--- src/rtl/seven_segment_arbiter_if.sv ---
// Requester-side bus of the display arbiter: request lines, packed data words and the registered grant/display outputs.
// Signals are level-based with no handshake; the arbiter side drives grant, owner, busy, addr and done.
interface seven_segment_arbiter_if #(
   parameter int AW   = 8,
   parameter int NREQ = 4
);
   logic [NREQ-1:0]    req;
   logic [NREQ*AW-1:0] data_in;
   logic [NREQ-1:0]    grant;
   logic [1:0]         owner;
   logic               busy;
   logic [AW-1:0]      addr;
   logic               done;

   modport master (output req, data_in, input grant, owner, busy, addr, done);
   modport slave  (input req, data_in, output grant, owner, busy, addr, done);
endinterface

--- src/rtl/seven_segment_arbiter.sv ---
// Round-robin sharing of the two-digit display among 4 requesters; all outputs registered, grant 1 cycle after req.
// No backpressure: the owner keeps the display until it drops req, or until its hold window expires while a competitor waits.
module seven_segment_arbiter #(
   parameter int            AW         = 8,
   parameter int            NREQ       = 4,
   parameter int            PRESCALE   = 12000000,
   parameter int            HOLD_TICKS = 2,
   parameter logic [AW-1:0] IDLE_CODE  = '0
) (
   input logic                   clk,
   input logic                   reset,
   seven_segment_arbiter_if.slave bus
);
   localparam int PW = (PRESCALE > 1) ? $clog2(PRESCALE) : 1;
   localparam int HW = $clog2(HOLD_TICKS + 1);

   typedef enum logic {IDLE, GRANT} state_t;

   state_t          state_q, state_d;
   logic [NREQ-1:0] grant_q, grant_d;
   logic [1:0]      owner_q, owner_d;
   logic            busy_q, busy_d;
   logic [AW-1:0]   addr_q, addr_d;
   logic            done_q, done_d;
   logic [1:0]      rr_q, rr_d;
   logic [PW-1:0]   pre_q, pre_d;
   logic [HW-1:0]   hold_q, hold_d;

   logic [AW-1:0]   data_arr [NREQ];
   logic [NREQ-1:0] others;
   logic            tick;
   logic            expired;
   logic            start;
   logic [1:0]      winner;

   // First set bit at or above ptr, wrapping; lower offsets overwrite higher ones.
   function automatic logic [1:0] rr_pick(input logic [NREQ-1:0] r, input logic [1:0] ptr);
      logic [1:0] idx;
      rr_pick = ptr;
      for (int i = NREQ - 1; i >= 0; i--) begin
         idx = ptr + 2'(i);
         if (r[idx]) rr_pick = idx;
      end
   endfunction

   always_comb begin
      for (int i = 0; i < NREQ; i++) data_arr[i] = bus.data_in[i*AW +: AW];
   end

   assign others = bus.req & ~grant_q;
   assign tick   = (pre_q == PW'(PRESCALE - 1));
   // Look ahead by the tick in flight so the window is exactly HOLD_TICKS*PRESCALE grant cycles.
   assign expired = (hold_q == HW'(HOLD_TICKS)) ||
                    (tick && (hold_q == HW'(HOLD_TICKS - 1)));

   always_comb begin
      state_d = state_q;
      grant_d = grant_q;
      owner_d = owner_q;
      busy_d  = busy_q;
      addr_d  = addr_q;
      done_d  = 1'b0;
      rr_d    = rr_q;
      pre_d   = pre_q;
      hold_d  = hold_q;
      start   = 1'b0;
      winner  = owner_q;

      case (state_q)
         IDLE: begin
            if (|bus.req) begin
               start  = 1'b1;
               winner = rr_pick(bus.req, rr_q);
            end
         end
         GRANT: begin
            if (!bus.req[owner_q]) begin
               done_d = 1'b1;
               rr_d   = owner_q + 2'd1;
               if (|bus.req) begin
                  start  = 1'b1;
                  winner = rr_pick(bus.req, owner_q + 2'd1);
               end else begin
                  state_d = IDLE;
                  grant_d = '0;
                  busy_d  = 1'b0;
                  addr_d  = IDLE_CODE;
               end
            end else if (expired && (|others)) begin
               done_d = 1'b1;
               rr_d   = owner_q + 2'd1;
               start  = 1'b1;
               winner = rr_pick(others, owner_q + 2'd1);
            end else begin
               addr_d = data_arr[owner_q];
               pre_d  = tick ? '0 : pre_q + PW'(1);
               if (tick && (hold_q != HW'(HOLD_TICKS))) hold_d = hold_q + HW'(1);
            end
         end
         default: state_d = IDLE;
      endcase

      if (start) begin
         state_d = GRANT;
         grant_d = NREQ'(1) << winner;
         owner_d = winner;
         busy_d  = 1'b1;
         addr_d  = data_arr[winner];
         pre_d   = '0;
         hold_d  = '0;
      end
   end

   always_ff @(posedge clk) begin
      if (reset) begin
         state_q <= IDLE;
         grant_q <= '0;
         owner_q <= '0;
         busy_q  <= 1'b0;
         addr_q  <= IDLE_CODE;
         done_q  <= 1'b0;
         rr_q    <= '0;
         pre_q   <= '0;
         hold_q  <= '0;
      end else begin
         state_q <= state_d;
         grant_q <= grant_d;
         owner_q <= owner_d;
         busy_q  <= busy_d;
         addr_q  <= addr_d;
         done_q  <= done_d;
         rr_q    <= rr_d;
         pre_q   <= pre_d;
         hold_q  <= hold_d;
      end
   end

   assign bus.grant = grant_q;
   assign bus.owner = owner_q;
   assign bus.busy  = busy_q;
   assign bus.addr  = addr_q;
   assign bus.done  = done_q;
endmodule
--- src/flat_wrapper.sv ---
// flat-port wrapper written by rule: the top's interface ports become plain ports
module seven_segment_arbiter_flat 
#(
   parameter int            AW         = 8,
   parameter int            NREQ       = 4,
   parameter int            PRESCALE   = 12000000,
   parameter int            HOLD_TICKS = 2,
   parameter logic [AW-1:0] IDLE_CODE  = '0
)
  (clk, reset, bus_req, bus_data_in, bus_grant, bus_owner, bus_busy, bus_addr, bus_done);
  seven_segment_arbiter_if #(.AW(AW), .NREQ(NREQ)) bus_i ();
  input logic clk;
  input logic reset;
  input wire logic [$bits(bus_i.req)-1:0] bus_req;
  input wire logic [$bits(bus_i.data_in)-1:0] bus_data_in;
  output wire logic [$bits(bus_i.grant)-1:0] bus_grant;
  output wire logic [$bits(bus_i.owner)-1:0] bus_owner;
  output wire logic [$bits(bus_i.busy)-1:0] bus_busy;
  output wire logic [$bits(bus_i.addr)-1:0] bus_addr;
  output wire logic [$bits(bus_i.done)-1:0] bus_done;
  assign bus_i.req = bus_req;
  assign bus_i.data_in = bus_data_in;
  assign bus_grant = bus_i.grant;
  assign bus_owner = bus_i.owner;
  assign bus_busy = bus_i.busy;
  assign bus_addr = bus_i.addr;
  assign bus_done = bus_i.done;
  seven_segment_arbiter #(.AW(AW), .NREQ(NREQ), .PRESCALE(PRESCALE), .HOLD_TICKS(HOLD_TICKS), .IDLE_CODE(IDLE_CODE)) u_core (.clk(clk), .reset(reset), .bus(bus_i));
endmodule
--- config.mk ---
export PLATFORM = asap7
export DESIGN_NAME = seven_segment_arbiter_flat
export DESIGN_NICKNAME = d
export VERILOG_FILES = /design/src/rtl/seven_segment_arbiter_if.sv /design/src/rtl/seven_segment_arbiter.sv /design/src/flat_wrapper.sv
export SDC_FILE = /design/constraint.sdc
export NUM_CORES = 1
export LEC_CHECK = 0
export BUFFER_PORTS_ARGS = -buffer_cell BUFx4_ASAP7_75t_R
export CAP_MARGIN = 10
export CORE_AREA = 2 2 11.8 12
export CORNER = WC
export DETAILED_ROUTE_END_ITERATION = 12
export DIE_AREA = 0 0 13.8 14
export PLACE_DENSITY = 0.76
export SYNTH_ARGS = -nofsm -noshare
export SYNTH_HDL_FRONTEND = slang
export SYNTH_SLANG_ARGS = --single-unit
--- constraint.sdc ---
# times in ps, capacitances in fF
create_clock -name clk -period 990 [get_ports clk]
set_clock_uncertainty 10 [all_clocks]
set_input_delay 49.5 -clock clk [delete_from_list [all_inputs] [get_ports clk]]
set_output_delay 49.5 -clock clk [all_outputs]
set_load 2 [all_outputs]
==> flow_metrics.py, run 1 <==
metrics = {
    "setup_path": {
        "setup.worst_path.start_class": "flip-flop",
        "cp_data_required_time_ps": 1043,
        "r2r-start": "u_core.pre_q[0]$_SDFFE_PP0P_",
        "critical_path_class": "flip-flop to flip-flop",
        "endpoint_kind": "flip-flop",
        "worstPathArrival_ps": 812,
        "reg2reg_to": "u_core.pre_q[21]$_SDFFE_PP0P_",
        "worst-path-max-fanout": 19,
        "reg2reg_slack_ps": 231,
        "reg2reg_depth": 9,
    },
    "cts": {
        "ctsResizeCount": 0,
        "cts_buffer_depth": 2,
        "htree_num_levels": 2,
        "cts_root_buf": "BUFx2",
        "cts_setup_buffers": 0,
        "cts.sinks": 45,
        "clk_latency_ps": 84,
        "cts_tree": "done",
        "clk_pin_slew_ps": 66,
        "cts_made_buffers": 5,
    },
    "power": {
        "p_leak_uw": 0.686,
        "irDropWorstVdd_v": 0.000953,
        "p_total_uw": 142,
        "power.density_nw_per_um2": 2520,
    },
    "drt": {
        "firstDrtPassIters": 4,
        "via_per_inst": 7.60,
        "drtIter0Drc": 157,
        "antenna_left": 0,
        "wl_m4_um": 111,
        "wire_per_inst_um": 2.08,
        "drc": 0,
        "routed-wl-m3_um": 577,
        "wl_um": 1150,
        "via_count": 4190,
        "wl_m2_um": 416,
    },
    "logic_synthesis": {
        "ys_types": 39,
        "synth_flop_cell": "DFFHQNx1",
        "ys_warn_count": 1,
        "synth_area_um2": 50.7,
        "synth_top_area_frac": 0.259,
        "synth_fp_nets": 484,
        "synth_seq_cells": 45,
        "yosysSeqAreaShare": 0.259,
        "syn_area_per_cell_um2": 0.114,
        "synthTopCellsByArea": "DFFHQNx1 26%, AND2x2 7.9%, AO21x1 6.2%, NAND2x1 5.5%, AND3x1 5.2%",
        "ys_async_sr_fraction": 0,
        "yosys.area.top_type": "DFFHQNx1",
        "synth_cells": 446,
    },
    "hold_path": {
        "hold_start": "reset",
        "hold_path_depth": 3,
        "hold_path.class": "input port to flip-flop",
        "worst_hold_path.endpoint": "u_core.bus.done$_SDFF_PP0_",
    },
    "grt": {
        "grt_use_total": 0.0693,
        "grt-busiest-layer": "M2",
        "grt_max_degree": 38,
        "grt_pass1_wl_um": 1810,
        "grt_use_m2": 0.150,
        "globalRouteOverflowTotal": 0,
        "grtUsagem3": 0.147,
        "grt_pass1_vias": 3759,
        "use_m4": 0.0191,
    },
    "placed_design": {
        "hpwl_um": 891,
        "gp_congestion": 0.552,
        "port_buffers": 53,
        "dpl_cell_area_um2": 55.9,
    },
    "timing": {
        "rsz0062_at_grt": "false",
        "tightest_slew_ps": 222,
        "fmax_mhz": 1320,
        "finalHoldViolations": 0,
        "finalCriticalPeriod_ps": 759,
        "slew_headroom": 0.305,
        "fin_crit_sh": 0.766,
        "setup_viol": 0,
        "slew_viol_final": 0,
        "setup_tns_ps": 0,
    },
    "final_layout": {
        "antenna_cells": 0,
        "area_delta_synth_final_pct": 11.5,
        "nFillCells": 542,
        "final_util": 0.598,
        "nNetsFinal": 517,
        "mostFrequentLayoutCells": "53 x BUFx4, 46 x AND2x2, 45 x INVx1",
        "drive_above_1_share": 0.386,
        "layout_commonest_cell": "BUFx4",
        "finalInstanceArea_um2": 56.5,
    },
    "floorplan": {
        "rows": 36,
        "die_x_um": 13.8,
        "io_pins": 54,
        "dieArea_um2": 193,
        "fp.coreArea_um2": 94.5,
        "die_y_um": 14,
        "initial_core_util": 0.537,
    },
    "outcome": {
        "status": "complete, no violations",
    },
    "job": {
        "cap_violations": 0,
    },
}
## worst max path at each step
stage	startpoint	endpoint	slack, ps	cells past startpoint
after floorplan	u_core.pre_q[0]$_SDFFE_PP0P_	u_core.bus.addr[7]$_SDFFE_PP0P_	299	10
after global placement	u_core.pre_q[0]$_SDFFE_PP0P_	u_core.pre_q[21]$_SDFFE_PP0P_	259	9
after detailed placement	u_core.pre_q[0]$_SDFFE_PP0P_	u_core.pre_q[21]$_SDFFE_PP0P_	247	9
after CTS	u_core.pre_q[0]$_SDFFE_PP0P_	u_core.pre_q[21]$_SDFFE_PP0P_	236	9
after global routing	u_core.pre_q[0]$_SDFFE_PP0P_	u_core.pre_q[21]$_SDFFE_PP0P_	215	9
final	u_core.pre_q[0]$_SDFFE_PP0P_	u_core.pre_q[21]$_SDFFE_PP0P_	231	9
## cell type report
| class | count | area (um2) | share of cell area |
|---|---|---|---|
| clock inverter | 1 | 0.102 | 0.00181 |
| timing repair buffer | 58 | 5.77 | 0.102 |
| sequential | 45 | 13.1 | 0.232 |
| clock buffer | 6 | 0.437 | 0.00774 |
| tap | 72 | 2.10 | 0.0371 |
| inverter | 45 | 1.97 | 0.0348 |
| multi-input combinational | 324 | 33.0 | 0.584 |
## critical path, stage by stage, from the launching register on
cell,delay (ps)
DFFHQNx1,110
OR4x2,83
OR4x1,85
OR5x1,93
NOR3x1,36
OR3x1,40
BUFx2,77
OR2x2,64
AND3x1,80
OA211x2,57
## logic make-up after synthesis
logic type                after synthesis  share of synthesized area
AOI/OAI and AO/OA                     121                      0.274
xor gates and xnor gates                6                     0.0190
buffers and inverters                  77                     0.0900
DFF                                    45                      0.259
and+or+nand+nor                       197                      0.358
## repair_timing
action | CTS | global route
hold buffers | 1 | 0
endpoints found under the hold margin | 1 | 0
endpoints found under the setup margin | 0 | 0
## Yosys cell counts, drive strengths merged, types with 5 or more instances
cell type	instances
AND2	47
DFFHQN	45
INV	45
AO21	36
NAND2	33
BUF	32
AND3	31
OR3	26
OA211	21
OR2	18
OR4	16
OAI21	14
OA21	13
NOR2	10
AO32	9
AND4	8
AO221	7
AO22	5
OR5	5
## metal layers
layer | part of all wire | up-vias
M5 | 0.035 | 0
M4 | 0.097 | 56
M2 | 0.36 | 2211
M3 | 0.50 | 279
M1 | - | 1644
M7 | 0 | -
M6 | 0 | 0
## where the power goes
part / switching [uW] / internal (uW) / total, uW / leakage [uW]
clock: 13.8 / 5.43 / 19.2 / 0.00743
sequential: 3.50 / 48.5 / 52.1 / 0.119
combinational: 33.8 / 36.5 / 70.9 / 0.559
## registers in the layout (all words and copies together) (netlist names)
name,flops
u_core.pre_q,24
u_core.state_q,1
u_core.hold_q,2
u_core.bus.addr,8
u_core.bus.done,1
u_core.bus.grant,4
u_core.rr_q,2
u_core.bus.busy,1
u_core.bus.owner,2
## stage by stage
| stage | instances | hold slack, ps | worst slack [ps] |
|---|---|---|---|
| 2_1_floorplan | 446 | 80.6 | 299 |
| 3_3_place_gp | 543 | 86.1 | 259 |
| 3_5_place_dp | 543 | 87.0 | 247 |
| 4_1_cts | 551 | 11.2 | 236 |
| 5_1_grt | 551 | 9.43 | 215 |
| 6_report | 551 | 11.2 | 231 |
No activity file was read; power rests on OpenSTA's default activity.
==> inputs of run 2 (changes only) <==
--- a/config.mk
+++ b/config.mk
@@ -5,13 +5,14 @@
 export SDC_FILE = /design/constraint.sdc
 export NUM_CORES = 1
 export LEC_CHECK = 0
+export ABC_AREA = 1
 export BUFFER_PORTS_ARGS = -buffer_cell BUFx4_ASAP7_75t_R
 export CAP_MARGIN = 10
-export CORE_AREA = 2 2 11.8 12
+export CORE_AREA = 2 2 12.5 12.7
 export CORNER = WC
 export DETAILED_ROUTE_END_ITERATION = 12
-export DIE_AREA = 0 0 13.8 14
-export PLACE_DENSITY = 0.76
+export DIE_AREA = 0 0 14.5 14.7
+export PLACE_DENSITY = 0.78
 export SYNTH_ARGS = -nofsm -noshare
 export SYNTH_HDL_FRONTEND = slang
 export SYNTH_SLANG_ARGS = --single-unit
==> constraint.sdc (replaced) <==
# times in ps, capacitances in fF
create_clock -name clk -period 690 [get_ports clk]
set_clock_uncertainty 10 [all_clocks]
set_input_delay 34.5 -clock clk [delete_from_list [all_inputs] [get_ports clk]]
set_output_delay 34.5 -clock clk [all_outputs]
set_load 2 [all_outputs]
==> run 2 against run 1 <==
  * Critical path depth up 5
  * Critical endpoint is now u_core.bus.addr[1]$_SDFFE_PP0P_
  * Combinational power grew to 3.3 times the previous value
  * Die area rose by 10%
  * Core utilization is 0.46 points lower
  * Wire length up 3.8%
  * Global-route usage down 0.12 points
  * Via count is 6.2% higher
  * Highest routed layer unchanged
  * Final area up 15%
==> flow_metrics.py, run 2 <==
metrics = {
    "timing": {
        "slew_headroom": 0.671,
        "rsz0062_at_grt": "false",
        "setup_tns_ps": 0,
        "finalHoldViolations": 0,
        "whs_ps": 0.220,
        "fmax_mhz": 1520,
        "finalCriticalPeriod_ps": 657,
        "slew_viol_final": 0,
        "tightest_slew_ps": 105,
        "fin_crit_sh": 0.953,
        "setup_viol": 0,
    },
    "outcome": {
        "status": "complete, no violations",
    },
    "final_layout": {
        "antenna_cells": 0,
        "area_delta_synth_final_pct": 13.0,
        "top_register": "u_core.pre_q",
        "nNetsFinal": 627,
        "layout.cells.non_filler": 668,
        "finalInstanceArea_um2": 65.2,
        "largest_reg_flops": 24,
        "layout_commonest_cell": "NAND2x1",
        "mostFrequentLayoutCells": "91 x NAND2x1, 90 x INVx1, 58 x NOR2x1",
        "nFillCells": 592,
        "drive_above_1_share": 0.258,
    },
    "setup_path": {
        "worstPathArrival_ps": 714,
        "endpoint_kind": "flip-flop",
        "worst-path-max-fanout": 18,
        "cp_data_required_time_ps": 747,
        "setup.worst_path.start_class": "flip-flop",
        "critical_path_class": "flip-flop to flip-flop",
    },
    "floorplan": {
        "initial_core_util": 0.526,
        "dieArea_um2": 213,
        "fp.coreArea_um2": 110,
        "die_x_um": 14.5,
        "io_pins": 54,
        "rows": 39,
        "die_y_um": 14.7,
    },
    "placed_design": {
        "port_buffers": 53,
        "hpwl_um": 988,
        "dpl_cell_area_um2": 63.9,
        "gp_congestion": 0.548,
        "dpl.cell_count": 655,
    },
    "logic_synthesis": {
        "synth_compound_area_frac": 0.253,
        "synth.most_common_cell": "NAND2x1",
        "syn_area_per_cell_um2": 0.107,
        "synthTopCellsByArea": "DFFHQNx1 23%, NAND2x1 14%, NOR2x1 8.8%, AOI21x1 7.7%, INVx1 6.8%",
        "synth_flop_cell": "DFFHQNx1",
        "yosys.area.top_type": "DFFHQNx1",
        "ys_async_sr_fraction": 0,
        "synth_comb_area_leader": "simple AND/OR/NAND/NOR gates",
        "ys_types": 31,
        "synth_top_area_frac": 0.228,
        "synth_cells": 539,
        "synth-simple-area-share": 0.382,
        "synth_common_cells": "92 x NAND2x1, 90 x INVx1, 58 x NOR2x1",
        "synthAdderAreaFrac": 0,
        "synth_seq_cells": 45,
        "yosysSeqAreaShare": 0.228,
        "synth_area_um2": 57.7,
        "ys_warn_count": 1,
        "synth_fp_nets": 577,
        "synth-xor-area-share": 0.0195,
    },
    "power": {
        "p_leak_uw": 0.751,
        "p_total_uw": 352,
        "power.density_nw_per_um2": 5400,
        "irDropWorstVdd_v": 0.00189,
    },
    "cts": {
        "cts_root_buf": "BUFx2",
        "cts.sinks": 45,
        "clk_pin_slew_ps": 73,
        "clk_latency_ps": 90,
        "cts_buffer_depth": 2,
        "cts_made_buffers": 5,
        "cts_tree": "done",
        "cts_setup_buffers": 0,
        "htree_num_levels": 2,
    },
    "job": {
        "cap_violations": 0,
    },
    "grt": {
        "globalRouteOverflowTotal": 0,
        "grt_pass1_vias": 4280,
        "grt_pass1_wl_um": 1950,
        "grt_max_degree": 22,
        "grt_use_total": 0.0681,
    },
    "drt": {
        "firstDrtPassIters": 2,
        "drtIter0Drc": 116,
        "wire_per_inst_um": 1.78,
        "drc": 0,
        "antenna_left": 0,
        "via_per_inst": 6.66,
        "wl_um": 1190,
        "via_count": 4450,
    },
    "hold_path": {
        "hold_path.class": "input port to flip-flop",
    },
}
==> run 2: metal layers <==
metal	vias up	global-route usage	wire length (um)
M6	0	0	0
M1	1824	-	-
M4	37	0.0229	125
M5	0	0.0161	36
M3	239	0.152	620
M7	-	0	0
M2	2350	0.137	408
==> run 2: worst max-delay path, cell delays in order (launching register included) <==
cell and delay [ps]:
DFFHQNx2 136, INVx5 41, NAND2x1 27, AOI21x1 29
NOR2x2 38, BUFx2 56, INVx2 19, OAI21x1 31
NAND3x1 38, OAI21x1 23, OAI21x1 25, BUFx4f 55
AND3x1 54, NOR3x1 26, AOI21x1 19
==> run 2: kinds of logic after synthesis <==
group / after synthesis
AND/OR/NAND/NOR: 237
AO/OA/AOI/OAI: 126
buffers and inverters: 124
flip-flops: 45
XOR/XNOR: 7
==> run 2: per-stage QoR <==
step | utilization | setup slack, ps
2_1_floorplan | - | 92.6
3_3_place_gp | 0.582 | 43.7
3_5_place_dp | 0.582 | 30.3
4_1_cts | 0.593 | 15.0
5_1_grt | 0.594 | 3.25
6_report | 0.594 | 32.7
==> run 2: layout make-up <==
class	instances	area, um2	area share
well taps	78	2.27	0.0349
multi-input cells	370	37.8	0.580
repair buffers	75	7.10	0.109
clock buffers	6	0.569	0.00873
inverters	92	4.10	0.0629
clock inverters	2	0.204	0.00313
flip-flops and latches	45	13.1	0.202
==> run 2: timing repair <==
item	CTS	global route
hold buffers	5	0
setup endpoints to repair	0	9
hold endpoints to repair	10	0
resized for setup	0	3
==> run 2: worst paths after layout <==
| check | startpoint | to | slack, ps | cells after the start |
|---|---|---|---|---|
| setup reg to reg | u_core.bus.owner[0]$_SDFFE_PP0P_ | u_core.bus.addr[1]$_SDFFE_PP0P_ | 33 | 14 |
| hold / removal | bus_data_in[9] | u_core.bus.addr[1]$_SDFFE_PP0P_ | 0.2 | 4 |
| hold reg to reg | u_core.pre_q[5]$_SDFFE_PP0P_ | u_core.pre_q[5]$_SDFFE_PP0P_ | 81 | 1 |
| setup / recovery | u_core.bus.owner[0]$_SDFFE_PP0P_ | u_core.bus.addr[1]$_SDFFE_PP0P_ | 33 | 14 |
==> run 2: power breakdown <==
group / leakage, uW / internal [uW] / total (uW) / switching (uW)
registers: 0.119 / 78.4 / 87.1 / 8.64
clock network: 0.0125 / 12.4 / 34.4 / 22.0
logic: 0.620 / 94.9 / 231 / 135
==> inputs of run 3 (changes only) <==
--- a/config.mk
+++ b/config.mk
@@ -12,7 +12,7 @@
 export CORNER = WC
 export DETAILED_ROUTE_END_ITERATION = 12
 export DIE_AREA = 0 0 14.5 14.7
-export PLACE_DENSITY = 0.78
+export PLACE_DENSITY = 0.9
 export SYNTH_ARGS = -nofsm -noshare
 export SYNTH_HDL_FRONTEND = slang
 export SYNTH_SLANG_ARGS = --single-unit
==> run 3 against run 2 <==
  * Via count is essentially flat
  * Total power fell by 0.90%
  * Maximum frequency is 2.2% lower
  * Combinational power hardly changed
  * Final area down 0.27%
  * Wire length is 1.9% lower
  * Critical path depth up 1
  * Flip-flop and latch count unchanged
  * First-iteration DRC count increased by 8.6%
  * Final cell count fell by 0.15%
  * Global-route usage shrank 0.10 points
  * Die area is the same
  * Largest cell class unchanged
  * Largest power group unchanged
==> flow_metrics.py, run 3 (synthesis results as in run 2) <==
metrics = {
    "setup_path": {
        "crit_top_cell": "OAI21x1",
        "r2r-start": "u_core.bus.owner[0]$_SDFFE_PP0P_",
        "critical_path_class": "flip-flop to flip-flop",
        "cp_slowest_cell": "DFFHQNx2",
        "path_cells": "INVx5 -> NAND2x1 -> AOI21x1 -> NOR2x2 -> BUFx2 -> INVx2 -> OAI21x1 -> NAND3x1 -> OAI21x1 -> OAI21x1 -> BUFx3 -> NAND2x1 -> AOI21x1 -> OAI21x1 -> OAI21x1",
        "cp_data_required_time_ps": 743,
        "setup.worst_path.start_class": "flip-flop",
        "reg2reg_slack_ps": 18,
        "endpoint_kind": "flip-flop",
        "startpoint": "u_core.bus.owner[0]$_SDFFE_PP0P_",
        "reg2reg_depth": 15,
        "worst-path-max-fanout": 9,
        "reg2reg_to": "u_core.bus.addr[5]$_SDFFE_PP0P_",
        "slowest_delay_ps": 135,
        "worstPathArrival_ps": 725,
    },
    "grt": {
        "globalRouteOverflowTotal": 0,
        "grt_use_total": 0.0671,
        "grt_pass1_vias": 4321,
        "grt_max_degree": 20,
        "grt_pass1_wl_um": 1950,
    },
    "placed_design": {
        "dpl_worst_slack_ps": 20.0,
        "gp_congestion": 0.547,
        "port_buffers": 53,
        "dpl.cell_count": 652,
        "hpwl_um": 975,
    },
    "timing": {
        "setup_viol": 0,
        "finalCriticalPeriod_ps": 672,
        "rsz0062_at_grt": "false",
        "slew_viol_final": 0,
        "fin_crit_sh": 0.974,
        "fin_ws_ps": 17.8,
        "slew_headroom": 0.586,
        "tightest_slew_ps": 132,
        "setup_tns_ps": 0,
        "finalHoldViolations": 0,
        "fmax_mhz": 1490,
    },
    "hold_path": {
        "hold_path.class": "input port to flip-flop",
        "hold_start": "bus_data_in[25]",
        "hold_path_depth": 4,
        "worst_hold_path.endpoint": "u_core.bus.addr[1]$_SDFFE_PP0P_",
    },
    "drt": {
        "wire_per_inst_um": 1.75,
        "firstDrtPassIters": 4,
        "antenna_left": 0,
        "via_count": 4452,
        "drtIter0Drc": 126,
        "drc": 0,
        "wl_um": 1170,
        "via_per_inst": 6.67,
    },
    "job": {
        "cap_violations": 0,
    },
    "floorplan": {
        "initial_core_util": 0.526,
        "rows": 39,
        "die_y_um": 14.7,
        "fp.coreArea_um2": 110,
        "die_x_um": 14.5,
        "dieArea_um2": 213,
        "io_pins": 54,
    },
    "cts": {
        "cts_tree": "done",
        "clk_latency_ps": 84,
        "cts.sinks": 45,
        "htree_num_levels": 2,
        "cts_buffer_depth": 2,
        "clk_pin_slew_ps": 63,
        "cts_made_buffers": 5,
        "cts_root_buf": "BUFx2",
    },
    "final_layout": {
        "drive_above_1_share": 0.255,
        "layout.cells.non_filler": 667,
        "area_delta_synth_final_pct": 12.7,
        "antenna_cells": 0,
        "top_register": "u_core.pre_q",
        "largest_reg_flops": 24,
        "nNetsFinal": 627,
        "layout_commonest_cell": "NAND2x1",
        "mostFrequentLayoutCells": "92 x NAND2x1, 90 x INVx1, 58 x NOR2x1",
    },
    "power": {
        "power.density_nw_per_um2": 5370,
        "p_leak_uw": 0.749,
        "irDropWorstVdd_v": 0.00212,
    },
    "outcome": {
        "status": "complete, no violations",
    },
}
## run 3: routing by layer
layer	up-vias	GRT usage	part of all wire	wire length [um]
M6	0	0	0	0
M4	36	0.0295	0.11	134
M5	0	0.0140	0.026	30
M3	254	0.147	0.53	615
M1	1823	-	-	-
M7	-	0	0	0
M2	2339	0.133	0.33	386
## run 3: how the worst max path moves through the flow
stage	endpoint	slack, ps	cells after the start
after floorplan	u_core.bus.addr[1]$_SDFFE_PP0P_	93	14
after global placement	u_core.bus.addr[5]$_SDFFE_PP0P_	37	15
after detailed placement	u_core.bus.addr[5]$_SDFFE_PP0P_	20	15
after CTS	u_core.bus.addr[5]$_SDFFE_PP0P_	7	15
after global routing	u_core.bus.addr[5]$_SDFFE_PP0P_	0.07	15
final	u_core.bus.addr[5]$_SDFFE_PP0P_	18	15
## run 3: layout make-up
type / count / area, um2
clock buffer: 7 / 0.554
fill: 583 / 44.8
inverter: 92 / 4.10
multi-input combinational: 370 / 37.7
sequential: 45 / 13.1
tap: 78 / 2.27
timing repair buffer: 75 / 7.20
## run 3: report_power, final
part | internal, uW | switching, uW | total [uW] | leakage, uW
sequential | 78.3 | 9.90 | 88.3 | 0.119
combinational | 97.5 | 135 | 233 | 0.623
clock | 8.97 | 19.0 | 27.9 | 0.00754
total | 185 | 163 | 349 | 0.749
## run 3: through the flow
| step | cell area, um2 | hold slack [ps] | total power, uW | utilization |
|---|---|---|---|---|
| 2_1_floorplan | 57.7 | 55.2 | 285 | - |
| 3_3_place_gp | 63.8 | 77.0 | 317 | 0.582 |
| 3_5_place_dp | 63.8 | 78.4 | 321 | 0.582 |
| 4_1_cts | 64.7 | 0.424 | 348 | 0.589 |
| 5_1_grt | 65.0 | 3.74 | 363 | 0.592 |
| 6_report | 65.0 | 6.64 | 349 | 0.592 |
## run 3: critical path, delay by kind of cell, from the launching register on
family | cells | cell delay, ps
buffers and inverters | 4 | 170
AO/OA/AOI/OAI | 7 | 208
flip-flops | 1 | 135
AND/OR/NAND/NOR | 4 | 121
## run 3: repair_timing
action | in CTS | in global routing
endpoints found under the setup margin | 0 | 11
setup buffers | 0 | 3
hold endpoints to repair | 8 | 1
gates resized for setup | 0 | 0
hold buffers | 4 | 1
